### config.mk
export PLATFORM = ihp-sg13g2
export DESIGN_NAME = pe_bus_arbiter
export DESIGN_NICKNAME = d
export VERILOG_FILES = /design/src/rtl/pe_bus_arbiter.sv
export SDC_FILE = /design/constraint.sdc
export NUM_CORES = 1
export LEC_CHECK = 0
export BUFFER_PORTS_ARGS = -buffer_cell sg13g2_buf_2
export CORE_MARGIN = 22
export CORE_UTILIZATION = 47
export DETAILED_ROUTE_END_ITERATION = 7
export PLACE_DENSITY_LB_ADDON = 0.25
export SLEW_MARGIN = 20
export SYNTH_ARGS = -nofsm -noshare
export SYNTH_HDL_FRONTEND = slang
export SYNTH_SLANG_ARGS = --single-unit
### constraint.sdc
create_clock -name clk -period 1.54 [get_ports clk]
set_clock_uncertainty 0.1 [all_clocks]
set_input_delay 0.077 -clock clk [delete_from_list [all_inputs] [get_ports clk]]
set_output_delay 0.077 -clock clk [all_outputs]
set_load 0.005 [all_outputs]
### src/rtl/pe_bus_arbiter.sv
// Round-robin shared-bus arbiter bridging NUM_PE processing elements onto one global memory port.
// Optional gm_ready watchdog with bus_error output is enabled by defining ARB_TIMEOUT_EN.
module pe_bus_arbiter #(
    parameter int unsigned NUM_PE  = 4,
    parameter int unsigned ADDR_W  = 32,
    parameter int unsigned DATA_W  = 32,
    parameter int unsigned TIMEOUT = 15
) (
    input  logic                       clk,
    input  logic                       reset,
    input  logic [NUM_PE-1:0]          bus_request,
    input  logic [NUM_PE-1:0]          mem_read,
    input  logic [NUM_PE-1:0]          mem_write,
    input  logic [NUM_PE*ADDR_W-1:0]   mem_address,
    input  logic [NUM_PE*DATA_W-1:0]   data_Store,
    output logic [NUM_PE-1:0]          grant,
    output logic [NUM_PE-1:0]          mem_ackBus,
    output logic [DATA_W-1:0]          memData,
    output logic                       gm_req,
    output logic                       gm_we,
    output logic [ADDR_W-1:0]          gm_addr,
    output logic [DATA_W-1:0]          gm_wdata,
`ifdef ARB_TIMEOUT_EN
    output logic                       bus_error,
`endif
    input  logic                       gm_ready,
    input  logic [DATA_W-1:0]          gm_rdata,
    output logic                       busy
);

    localparam int unsigned IDX_W = $clog2(NUM_PE);

    typedef enum logic [1:0] {IDLE, GRANT, ACCESS, ACK} state_t;

    state_t             state, state_d;
    logic [IDX_W-1:0]   rr_ptr, rr_ptr_d;
    logic [IDX_W-1:0]   sel, sel_d;
    logic [IDX_W-1:0]   pick;
    logic               pick_vld;
    logic [NUM_PE-1:0]  grant_d, ack_d;
    logic [DATA_W-1:0]  mem_data_d, gm_wdata_d;
    logic [ADDR_W-1:0]  gm_addr_d;
    logic               gm_req_d, gm_we_d, busy_d;

`ifdef ARB_TIMEOUT_EN
    localparam int unsigned TW = $clog2(TIMEOUT + 1);
    logic [TW-1:0]      timer, timer_d;
    logic               bus_error_d;
`else
    // TIMEOUT only matters when the watchdog is built in.
    logic [31:0]        unused_timeout;
    assign unused_timeout = 32'(TIMEOUT);
`endif

    // (v + k) mod NUM_PE for v, k < NUM_PE
    function automatic logic [IDX_W-1:0] wrap_add(input logic [IDX_W-1:0] v, input int unsigned k);
        int unsigned s;
        s = 32'(v) + k;
        if (s >= NUM_PE) s = s - NUM_PE;
        return IDX_W'(s);
    endfunction

    // First requester at or after rr_ptr
    always_comb begin
        pick     = '0;
        pick_vld = 1'b0;
        for (int unsigned k = 0; k < NUM_PE; k++) begin
            if (!pick_vld && bus_request[wrap_add(rr_ptr, k)]) begin
                pick     = wrap_add(rr_ptr, k);
                pick_vld = 1'b1;
            end
        end
    end

    always_comb begin
        state_d    = state;
        rr_ptr_d   = rr_ptr;
        sel_d      = sel;
        grant_d    = grant;
        ack_d      = '0;
        mem_data_d = memData;
        gm_req_d   = gm_req;
        gm_we_d    = gm_we;
        gm_addr_d  = gm_addr;
        gm_wdata_d = gm_wdata;
`ifdef ARB_TIMEOUT_EN
        timer_d     = timer;
        bus_error_d = 1'b0;
`endif
        case (state)
            IDLE: begin
                if (pick_vld) begin
                    sel_d   = pick;
                    grant_d = NUM_PE'(1) << pick;
                    state_d = GRANT;
                end
            end
            GRANT: begin
                if (bus_request[sel] && (mem_read[sel] || mem_write[sel])) begin
                    gm_we_d    = mem_write[sel];
                    gm_addr_d  = mem_address[ADDR_W*sel +: ADDR_W];
                    gm_wdata_d = data_Store[DATA_W*sel +: DATA_W];
                    gm_req_d   = 1'b1;
                    state_d    = ACCESS;
`ifdef ARB_TIMEOUT_EN
                    timer_d    = '0;
`endif
                end else begin
                    grant_d  = '0;
                    rr_ptr_d = wrap_add(sel, 1);
                    state_d  = IDLE;
                end
            end
            ACCESS: begin
                if (gm_ready) begin
                    if (!gm_we) mem_data_d = gm_rdata;
                    gm_req_d = 1'b0;
                    ack_d    = grant;
                    state_d  = ACK;
                end
`ifdef ARB_TIMEOUT_EN
                else if (timer == TW'(TIMEOUT - 1)) begin
                    mem_data_d  = DATA_W'(32'hDEADBEEF);
                    gm_req_d    = 1'b0;
                    ack_d       = grant;
                    bus_error_d = 1'b1;
                    state_d     = ACK;
                end else begin
                    timer_d = timer + TW'(1);
                end
`endif
            end
            ACK: begin
                grant_d  = '0;
                rr_ptr_d = wrap_add(sel, 1);
                state_d  = IDLE;
            end
            default: state_d = IDLE;
        endcase
        busy_d = (state_d != IDLE);
    end

    always_ff @(posedge clk) begin
        if (reset) begin
            state      <= IDLE;
            rr_ptr     <= '0;
            sel        <= '0;
            grant      <= '0;
            mem_ackBus <= '0;
            memData    <= '0;
            gm_req     <= 1'b0;
            gm_we      <= 1'b0;
            gm_addr    <= '0;
            gm_wdata   <= '0;
            busy       <= 1'b0;
`ifdef ARB_TIMEOUT_EN
            timer      <= '0;
            bus_error  <= 1'b0;
`endif
        end else begin
            state      <= state_d;
            rr_ptr     <= rr_ptr_d;
            sel        <= sel_d;
            grant      <= grant_d;
            mem_ackBus <= ack_d;
            memData    <= mem_data_d;
            gm_req     <= gm_req_d;
            gm_we      <= gm_we_d;
            gm_addr    <= gm_addr_d;
            gm_wdata   <= gm_wdata_d;
            busy       <= busy_d;
`ifdef ARB_TIMEOUT_EN
            timer      <= timer_d;
            bus_error  <= bus_error_d;
`endif
        end
    end

endmodule

==> results.sh, run 1 <==
export IMPL_syn_avg_cell_area_um2=19.3
export IMPL_taps=0
export IMPL_crit_chain="buf_8, buf_2, nor4_2, a21o_1, or4_1, buf_8, buf_4, buf_8, nand2_1, a21oi_1"
export IMPL_path_delay_family="buffers and inverters"
export IMPL_drv_fanout=1
export IMPL_utilization=0.915
export IMPL_die_width_um=202
export IMPL_first_pass_iters=5
export IMPL_grt_max_degree=17
export IMPL_core_region_area_mm2=0.0244
export IMPL_slowest_stage="dfrbpq_2"
export IMPL_port_buffers=409
export IMPL_rsz0062_at_grt="yes"
export IMPL_power_density_mw_per_mm2=497
export IMPL_grt_util_all_layers=0.190
export IMPL_synthCells=605
export IMPL_grt_pass1_wl_mm=81.3
export IMPL_multiInputGateArea_mm2=0.00558
export IMPL_outcome="finished, violations left"
export IMPL_area_delta_synth_final_pct=91.2
export IMPL_reg2regPathDepth=10
export IMPL_worst_hold_path_type="input pin to flip-flop"
export IMPL_hp_start="mem_address[104]"
export IMPL_drc=0
export IMPL_wl_per_cell_um=45.5
export IMPL_clk_latency_ns=0.36
export IMPL_crit_fanout=8
export IMPL_end_kind="flip-flop"
export IMPL_max_stage_delay_ns=0.19
export IMPL_cts_sinks=113
export IMPL_die_area_mm2=0.0406
export IMPL_synth_seq_area_share=0.474
export IMPL_r2r_start="sel[0]"
export IMPL_min_period_ns=1.68
export IMPL_fmax_mhz=595
export IMPL_dp_hpwl_mm=30.8
export IMPL_antenna_found_initial=2
export IMPL_maxCapViolations=0
export IMPL_grt_overflow=0
export IMPL_first_global_vias=9163
export IMPL_drt_wl_total_mm=67.4
export IMPL_drv_slew=0
export IMPL_ioPinCount=410
export IMPL_place_congestion=0.667
export IMPL_drive_gt1_frac=0.361
export IMPL_crit_type="flip-flop to flip-flop"
export IMPL_syn_cell_area_mm2=0.0117
export IMPL_drtIter0Drc=1410
export IMPL_hold_viol_final=0
export IMPL_register_area_mm2=0.00554
export IMPL_yosysWarnings=1
export IMPL_nets=1768
export IMPL_fin_ws_ns=-0.141
export IMPL_leakage_nw=418
export IMPL_numCtsBuffers=49
export IMPL_ant_nets=0
export IMPL_ys_types=28
export IMPL_cts_buffer_depth=3
export IMPL_hold_path_endpoint="gm_addr[8]"
export IMPL_cp_arrival_ns=1.79
export IMPL_die_h_um=202
export IMPL_vias_per_cell=6.81
export IMPL_ir_drop_uv=12500
export IMPL_cts_root_buf="buf_8"
export IMPL_setup_violations=43
export IMPL_slew_headroom=0.850
export IMPL_row_count=41
export IMPL_worst_pin_slew_ns=0.376
export IMPL_cts_clk_slew_worst_paths_ns=0.03
export IMPL_fill_cells=554
export IMPL_htree_levels=5
export IMPL_stdcell_area_mm2=0.0223
export IMPL_r2r_end="gm_addr[6]"
export IMPL_violations="fanout limit, setup timing"
export IMPL_cp_common_cell="buf_8"
export IMPL_worstPathRequired_ns=1.65
export IMPL_startpoint_type="flip-flop"
export IMPL_cts_tree="done"
export IMPL_r2r_setup_slack_ns=-0.14
export IMPL_min_period_over_period=1.09
export IMPL_dpl_cell_area_mm2=0.0163
export IMPL_initial_core_util=0.478
export IMPL_holdPathStages=4
export IMPL_crit_buf_inv=5
export IMPL_vias=10084
export IMPL_ys_ff_latch=113
-- sequential cells by signal, indices dropped and copies added, names as in the netlist --
signal      cells
mem_ackBus      4
gm_req          1
state           2
gm_wdata       32
busy            1
memData        32
rr_ptr          2
sel             2
gm_addr        32
grant           4
gm_we           1
-- report_power, final --
part	total (mW)	internal, mW	switching (mW)
Clock	4.53	3.11	1.42
Sequential	4.33	4.23	0.104
Combinational	2.24	1.23	1.01
-- synth_stat cells (all sizes together) --
cell | instances | share of area
nand2b | 4 | 0.0031
nand2 | 200 | 0.12
and4 | 1 | 0.0012
a221oi | 1 | 0.0012
inv | 8 | 0.0039
and2 | 7 | 0.0054
nor3 | 7 | 0.0067
nand3 | 1 | 0.00078
dfrbpq | 113 | 0.47
tiehi | 1 | 0.00062
nor2b | 2 | 0.0016
a21o | 6 | 0.0065
or2 | 1 | 0.00078
or3 | 2 | 0.0022
mux4 | 65 | 0.21
buf | 52 | 0.050
a21oi | 112 | 0.087
o21ai | 6 | 0.0047
or4 | 1 | 0.0012
nor2 | 9 | 0.0056
nor4 | 5 | 0.0056
nand3b | 1 | 0.0011
-- worst reg2reg max path: cells and delay by family, from the launching register on --
kind / cells / stage delay [ns]
buffers and inverters: 5 / 0.52
and+or+nand+nor: 3 / 0.41
AOI/OAI and AO/OA: 2 / 0.31
DFF: 1 / 0.19
-- through the flow --
| stage | setup WS, ns | setup TNS, ns | hold WS (ns) | power (mW) | std cells |
|---|---|---|---|---|---|
| after detailed placement | 0.0145 | 0 | 0.153 | 5.75 | 1155 |
| after floorplan | 0.334 | 0 | 0.0828 | 5.20 | 717 |
| final | -0.141 | -1.98 | 0.0225 | 11.1 | 1480 |
| after global routing | -0.201 | -4.37 | 0.00552 | 11.3 | 1480 |
| after CTS | 0.0133 | 0 | -0.0146 | 10.4 | 1464 |
| after global placement | 0.108 | 0 | 0.150 | 5.72 | 1155 |
-- cells by family (layout without fill, tap and decap cells) --
logic type	after synthesis	in the layout	synth area share
and+or+nand+nor	241	241	0.160
AOI/OAI and AO/OA	125	125	0.0995
buffers and inverters	60	821	0.0538
DFF	113	113	0.474
other	1	115	0.000622
muxes	65	65	0.212
-- worst max-delay path by stage --
stage	from	endpoint	slack, ns	depth (start not counted)
finish	sel[0]	gm_addr[6]	-0.14	10
global route	sel[0]	gm_wdata[30]	-0.20	9
CTS	sel[0]	gm_wdata[27]	0.01	9
detailed placement	sel[0]	gm_addr[9]	0.01	9
global placement	sel[0]	gm_wdata[27]	0.11	9
floorplan	sel[0]	gm_addr[10]	0.33	5
-- per-layer routing --
layer	vias to the layer above	GRT usage	wire [um]
Metal5	-	0.000262	324
Metal4	62	0.0622	13000
Metal3	1185	0.254	24800
Metal2	4915	0.477	29300
Metal1	3922	-	-
-- placed cells by master (no fill, tap or decap), drive strengths merged, types with 2 or more instances in the layout --
cell | Yosys | final
o21ai | 6 | 6
inv | 8 | 23
dfrbpq | 113 | 113
nand2b | 4 | 4
nor2b | 2 | 2
mux4 | 65 | 65
and2 | 7 | 7
a21oi | 112 | 112
a21o | 6 | 6
nor2 | 9 | 9
nor4 | 5 | 5
antennanp | 0 | 2
nand2 | 200 | 200
nor3 | 7 | 7
or3 | 2 | 2
dlygate4sd3 | 0 | 245
buf | 52 | 553
tiehi | 1 | 113
-- final cells by class --
type	instances	area share
Clock buffer	49	0.0674
Clock inverter	15	0.00366
Timing Repair Buffer	749	0.392
Sequential cell	113	0.248
Inverter	8	0.00211
Tie cell	113	0.0367
Multi-Input combinational cell	431	0.250
Antenna cell	2	0.000488
-- timing repair --
| action | CTS | global route |
|---|---|---|
| hold buffers | 245 | 0 |
| setup buffers | 0 | 14 |
| gates resized for setup | 0 | 74 |
| endpoints found under the hold margin | 104 | 0 |
| setup endpoints to repair | 0 | 75 |
No activity file was read; power rests on OpenSTA's default activity.
==> run 2: changes to the inputs <==
--- a/config.mk
+++ b/config.mk
@@ -9,7 +9,7 @@
 export CORE_MARGIN = 22
 export CORE_UTILIZATION = 47
 export DETAILED_ROUTE_END_ITERATION = 7
-export PLACE_DENSITY_LB_ADDON = 0.25
+export PLACE_DENSITY = 0.83
 export SLEW_MARGIN = 20
 export SYNTH_ARGS = -nofsm -noshare
 export SYNTH_HDL_FRONTEND = slang
==> results.sh, run 2 (synthesis gave the netlist of run 1 again) <==
export IMPL_outcome="finished, violations left"
export IMPL_violations="fanout limit, setup timing"
export IMPL_startpoint_type="input pin"
export IMPL_wl_per_cell_um=46.0
export IMPL_die_h_um=202
export IMPL_cts_clk_slew_worst_paths_ns=0.03
export IMPL_n_antenna_cell=0
export IMPL_min_period_over_period=1.11
export IMPL_cts_buffer_depth=3
export IMPL_worst_hold_path_type="input pin to flip-flop"
export IMPL_htree_levels=5
export IMPL_mostFrequentLayoutCells="buf_2 (430), dlygate4sd3_1 (244), nand2_1 (196), tiehi (113), dfrbpq_1 (111)"
export IMPL_dr_wl_metal3_mm=27.0
export IMPL_taps=0
export IMPL_port_buffers=409
export IMPL_reg_top3="gm_addr (32), gm_wdata (32), memData (32)"
export IMPL_drv_slew=0
export IMPL_worst_pin_slew_ns=0.415
export IMPL_p_int_mw=8.54
export IMPL_min_period_ns=1.71
export IMPL_maxCapViolations=0
export IMPL_cp_startpoint="bus_request[3]"
export IMPL_cts_sinks=113
export IMPL_vias=10123
export IMPL_numCtsBuffers=49
export IMPL_end_kind="flip-flop"
export IMPL_initial_core_util=0.478
export IMPL_first_pass_iters=5
export IMPL_dp_hpwl_mm=31.6
export IMPL_ant_nets=0
export IMPL_area_delta_synth_final_pct=90.3
export IMPL_worstPathRequired_ns=1.63
export IMPL_grt_util_all_layers=0.194
export IMPL_stdcell_area_mm2=0.0222
export IMPL_crit_fanout=5
export IMPL_r2r_start="sel[0]"
export IMPL_die_area_mm2=0.0406
export IMPL_final_common_cell="buf_2"
export IMPL_fin_ws_ns=-0.166
export IMPL_p_comb_frac=0.201
export IMPL_core_region_area_mm2=0.0244
export IMPL_hold_viol_final=0
export IMPL_cp_arrival_ns=1.80
export IMPL_grt_max_degree=17
export IMPL_drt_wl_total_mm=67.7
export IMPL_row_count=41
export IMPL_die_width_um=202
export IMPL_metal2Wirelength_mm=26.3
export IMPL_grt_pass1_wl_mm=82.6
export IMPL_p_seq_frac=0.392
export IMPL_slew_headroom=0.834
export IMPL_nets=1763
export IMPL_dp_cells=1152
export IMPL_vias_per_cell=6.87
export IMPL_crit_type="input pin to flip-flop"
export IMPL_route_metal4_wl_mm=13.3
export IMPL_hp_start="mem_address[119]"
export IMPL_ioPinCount=410
export IMPL_leakage_nw=427
export IMPL_tns_ns=-5.07
export IMPL_rsz0062_at_grt="yes"
export IMPL_dpl_cell_area_mm2=0.0163
export IMPL_antenna_found_initial=0
export IMPL_drv_fanout=1
export IMPL_swShare=0.228
export IMPL_r2r_setup_slack_ns=-0.16
export IMPL_place_congestion=0.668
export IMPL_power_density_mw_per_mm2=498
export IMPL_drive_gt1_frac=0.358
export IMPL_setup_violations=66
export IMPL_cts_root_buf="buf_8"
export IMPL_endpoint="rr_ptr[1]"
export IMPL_first_global_vias=9369
export IMPL_fmax_mhz=586
export IMPL_cts_tree="done"
export IMPL_grt_overflow=0
export IMPL_r2r_end="rr_ptr[1]"
export IMPL_clk_latency_ns=0.37
export IMPL_ir_drop_uv=9690
export IMPL_drtIter0Drc=1396
export IMPL_drc=0
export IMPL_switching_power_mw=2.52
export IMPL_reg2regPathDepth=8
export IMPL_clkPwrFrac=0.407
export IMPL_final_cells=1473
export IMPL_utilization=0.910
## run 2: per-layer routing
metal	share of wire	GRT usage	vias up
Metal1	-	-	3906
Metal2	0.39	0.446	4731
Metal3	0.40	0.284	1336
Metal4	0.20	0.0680	150
Metal5	0.016	0.00394	-
## run 2: worst max-delay path: stages
cell           delay (ns)
dlygate4sd3_1        0.39
buf_2                0.13
and2_1               0.11
a221oi_1             0.31
or4_1                0.24
buf_2                0.13
buf_2                0.10
a21oi_1              0.10
nor3_1               0.20
## run 2: metrics by stage
step           hold slack [ns]  worst slack, ns  power, mW
2_1_floorplan           0.0828            0.334       5.20
3_3_place_gp             0.147           0.0710       5.73
3_5_place_dp             0.153          0.00992       5.76
4_1_cts                -0.0234           0.0177       10.5
5_1_grt              -0.000340           -0.187       11.2
6_report               0.00692           -0.166       11.1
## run 2: layout make-up
type	count	area, um^2
timing repair buffer	744	8610
multi-input combinational	431	5610
sequential	113	5540
fill	525	2190
clock buffer	49	1500
tie	113	820
clock inverter	15	81.6
inverter	8	47.2
## run 2: power by group through the flow
stage | combinational [mW] | sequential, mW | clock, mW
5_1_grt | 2.25 | 4.34 | 4.62
3_3_place_gp | 1.40 | 4.32 | 0
3_5_place_dp | 1.43 | 4.33 | 0
6_report | 2.22 | 4.34 | 4.50
4_1_cts | 1.82 | 4.30 | 4.34
2_1_floorplan | 0.886 | 4.31 | 0
## run 2: repair_timing
item / in CTS / in global routing
gates cloned: 0 / 0
endpoints found under the setup margin: 1 / 78
hold buffers: 244 / 0
pin swaps: 0 / 6
gates resized for setup: 1 / 54
setup buffers: 0 / 13
hold endpoints to repair: 106 / 0
## run 2: how the worst min path moves through the flow
stage,end,slack (ns),depth (start not counted)
after detailed placement,memData[4],0.15,3
final,gm_addr[23],0.007,4
after global routing,gm_addr[28],-0.0003,4
after CTS,gm_addr[8],-0.02,4
after global placement,memData[24],0.15,3
after floorplan,memData[0],0.08,2
==> run 3: changes to the inputs <==
--- a/config.mk
+++ b/config.mk
@@ -6,8 +6,10 @@
 export NUM_CORES = 1
 export LEC_CHECK = 0
 export BUFFER_PORTS_ARGS = -buffer_cell sg13g2_buf_2
+export CORE_ASPECT_RATIO = 0.6
 export CORE_MARGIN = 22
 export CORE_UTILIZATION = 47
+export CTS_BUF_LIST = sg13g2_buf_8 sg13g2_buf_16
 export DETAILED_ROUTE_END_ITERATION = 7
 export PLACE_DENSITY = 0.83
 export SLEW_MARGIN = 20
==> results.sh, run 3 (synthesis gave the netlist of run 1 again) <==
export IMPL_drv_slew=0
export IMPL_r2r_setup_slack_ns=-0.01
export IMPL_vias_per_cell=6.50
export IMPL_dp_cells=1156
export IMPL_grt_util_all_layers=0.182
export IMPL_crit_type="flip-flop to flip-flop"
export IMPL_die_width_um=247
export IMPL_cts_clk_slew_worst_paths_ns=0.02
export IMPL_ioPinCount=410
export IMPL_fill_cells=633
export IMPL_leakage_nw=426
export IMPL_cp_startpoint="state[1]"
export IMPL_min_period_ns=1.55
export IMPL_cts_sinks=113
export IMPL_antenna_found_initial=0
export IMPL_core_region_area_mm2=0.0246
export IMPL_first_global_vias=9058
export IMPL_ir_drop_uv=37600
export IMPL_reg2regPathDepth=6
export IMPL_fmax_mhz=644
export IMPL_cts_buffer_depth=3
export IMPL_grt_max_degree=17
export IMPL_stdcell_area_mm2=0.0221
export IMPL_nets=1765
export IMPL_row_count=32
export IMPL_worst_hold_path_type="input pin to flip-flop"
export IMPL_final_cells=1475
export IMPL_endpoint="memData[1]"
export IMPL_outcome="finished, violations left"
export IMPL_htree_levels=5
export IMPL_fin_ws_ns=-0.0121
export IMPL_setup_violations=2
export IMPL_grt_overflow=0
export IMPL_dp_slack_ns=0.0549
export IMPL_n_antenna_cell=0
export IMPL_violations="fanout limit, setup timing"
export IMPL_die_area_mm2=0.0411
export IMPL_drv_fanout=1
export IMPL_end_kind="flip-flop"
export IMPL_crit_fanout=8
export IMPL_die_h_um=166
export IMPL_vias=9584
export IMPL_min_period_over_period=1.01
export IMPL_power_mw=10.9
export IMPL_taps=0
export IMPL_grt_pass1_wl_mm=81.0
export IMPL_hp_start="data_Store[116]"
export IMPL_r2r_start="state[1]"
export IMPL_clk_latency_ns=0.36
export IMPL_ant_nets=0
export IMPL_place_congestion=0.661
export IMPL_final_common_cell="buf_2"
export IMPL_cts_tree="done"
export IMPL_r2r_end="memData[1]"
export IMPL_numCtsBuffers=49
export IMPL_drt_wl_total_mm=61.1
export IMPL_mostFrequentLayoutCells="buf_2 (429), dlygate4sd3_1 (251), nand2_1 (197), tiehi (113), dfrbpq_1 (112)"
export IMPL_reg_top3="gm_addr (32), gm_wdata (32), memData (32)"
export IMPL_dpl_cell_area_mm2=0.0163
export IMPL_port_buffers=409
export IMPL_drc=0
export IMPL_drtIter0Drc=989
export IMPL_cp_arrival_ns=1.67
export IMPL_utilization=0.899
export IMPL_maxCapViolations=0
export IMPL_first_pass_iters=5
export IMPL_hold_viol_final=0
export IMPL_tns_ns=-0.0142
export IMPL_dp_hpwl_mm=32.3
export IMPL_initial_core_util=0.475
export IMPL_worst_pin_slew_ns=0.441
export IMPL_area_delta_synth_final_pct=89.2
export IMPL_slew_headroom=0.824
export IMPL_startpoint_type="flip-flop"
export IMPL_drive_gt1_frac=0.337
export IMPL_worstPathRequired_ns=1.66
export IMPL_finalHoldWorstSlack_ns=0.00259
export IMPL_wl_per_cell_um=41.5
export IMPL_cts_root_buf="buf_8"
export IMPL_power_density_mw_per_mm2=494
[run 3: power by group]
| part | internal [mW] | switching, mW |
|---|---|---|
| sequential | 4.23 | 0.0944 |
| combinational | 1.20 | 0.898 |
| clock | 3.11 | 1.39 |
| total | 8.53 | 2.38 |
[run 3: worst max-delay path: stages, from the launching register on]
cell	delay, ns
dfrbpq_1	0.28
nand2_1	0.23
nor3_2	0.17
buf_8	0.12
buf_1	0.22
nand2_1	0.17
a21oi_1	0.13
[run 3: worst min path at each step]
stage                         endpoint  slack [ns]  cells after the start
after floorplan             memData[0]        0.08                      2
after global placement      memData[1]        0.15                      3
after detailed placement   memData[16]        0.15                      3
after CTS                  gm_addr[16]       -0.03                      4
after global routing      gm_wdata[20]      -0.004                      4
final                     gm_wdata[20]       0.003                      4
[run 3: layout make-up]
| type | count | area [um^2] | area share |
|---|---|---|---|
| Timing Repair Buffer | 746 | 8560 | 0.388 |
| Sequential cell | 113 | 5540 | 0.251 |
| Multi-Input combinational cell | 431 | 5530 | 0.250 |
| Clock buffer | 49 | 1500 | 0.0681 |
| Tie cell | 113 | 820 | 0.0371 |
| Clock inverter | 15 | 81.6 | 0.00370 |
| Inverter | 8 | 45.4 | 0.00205 |
[run 3: metal layers]
| layer | part of all wire | routed length [um] | vias up | GRT usage |
|---|---|---|---|---|
| Metal3 | 0.37 | 22400 | 1002 | 0.235 |
| Metal5 | 0.0037 | 229 | - | 0.00100 |
| Metal1 | - | - | 3912 | - |
| Metal4 | 0.15 | 9020 | 39 | 0.0529 |
| Metal2 | 0.48 | 29500 | 4631 | 0.471 |
[run 3: repair_timing]
action / in CTS / in global routing
setup buffers: 0 / 4
hold endpoints to repair: 97 / 5
hold buffers: 245 / 6
gates resized for setup: 0 / 25
setup endpoints to repair: 0 / 77
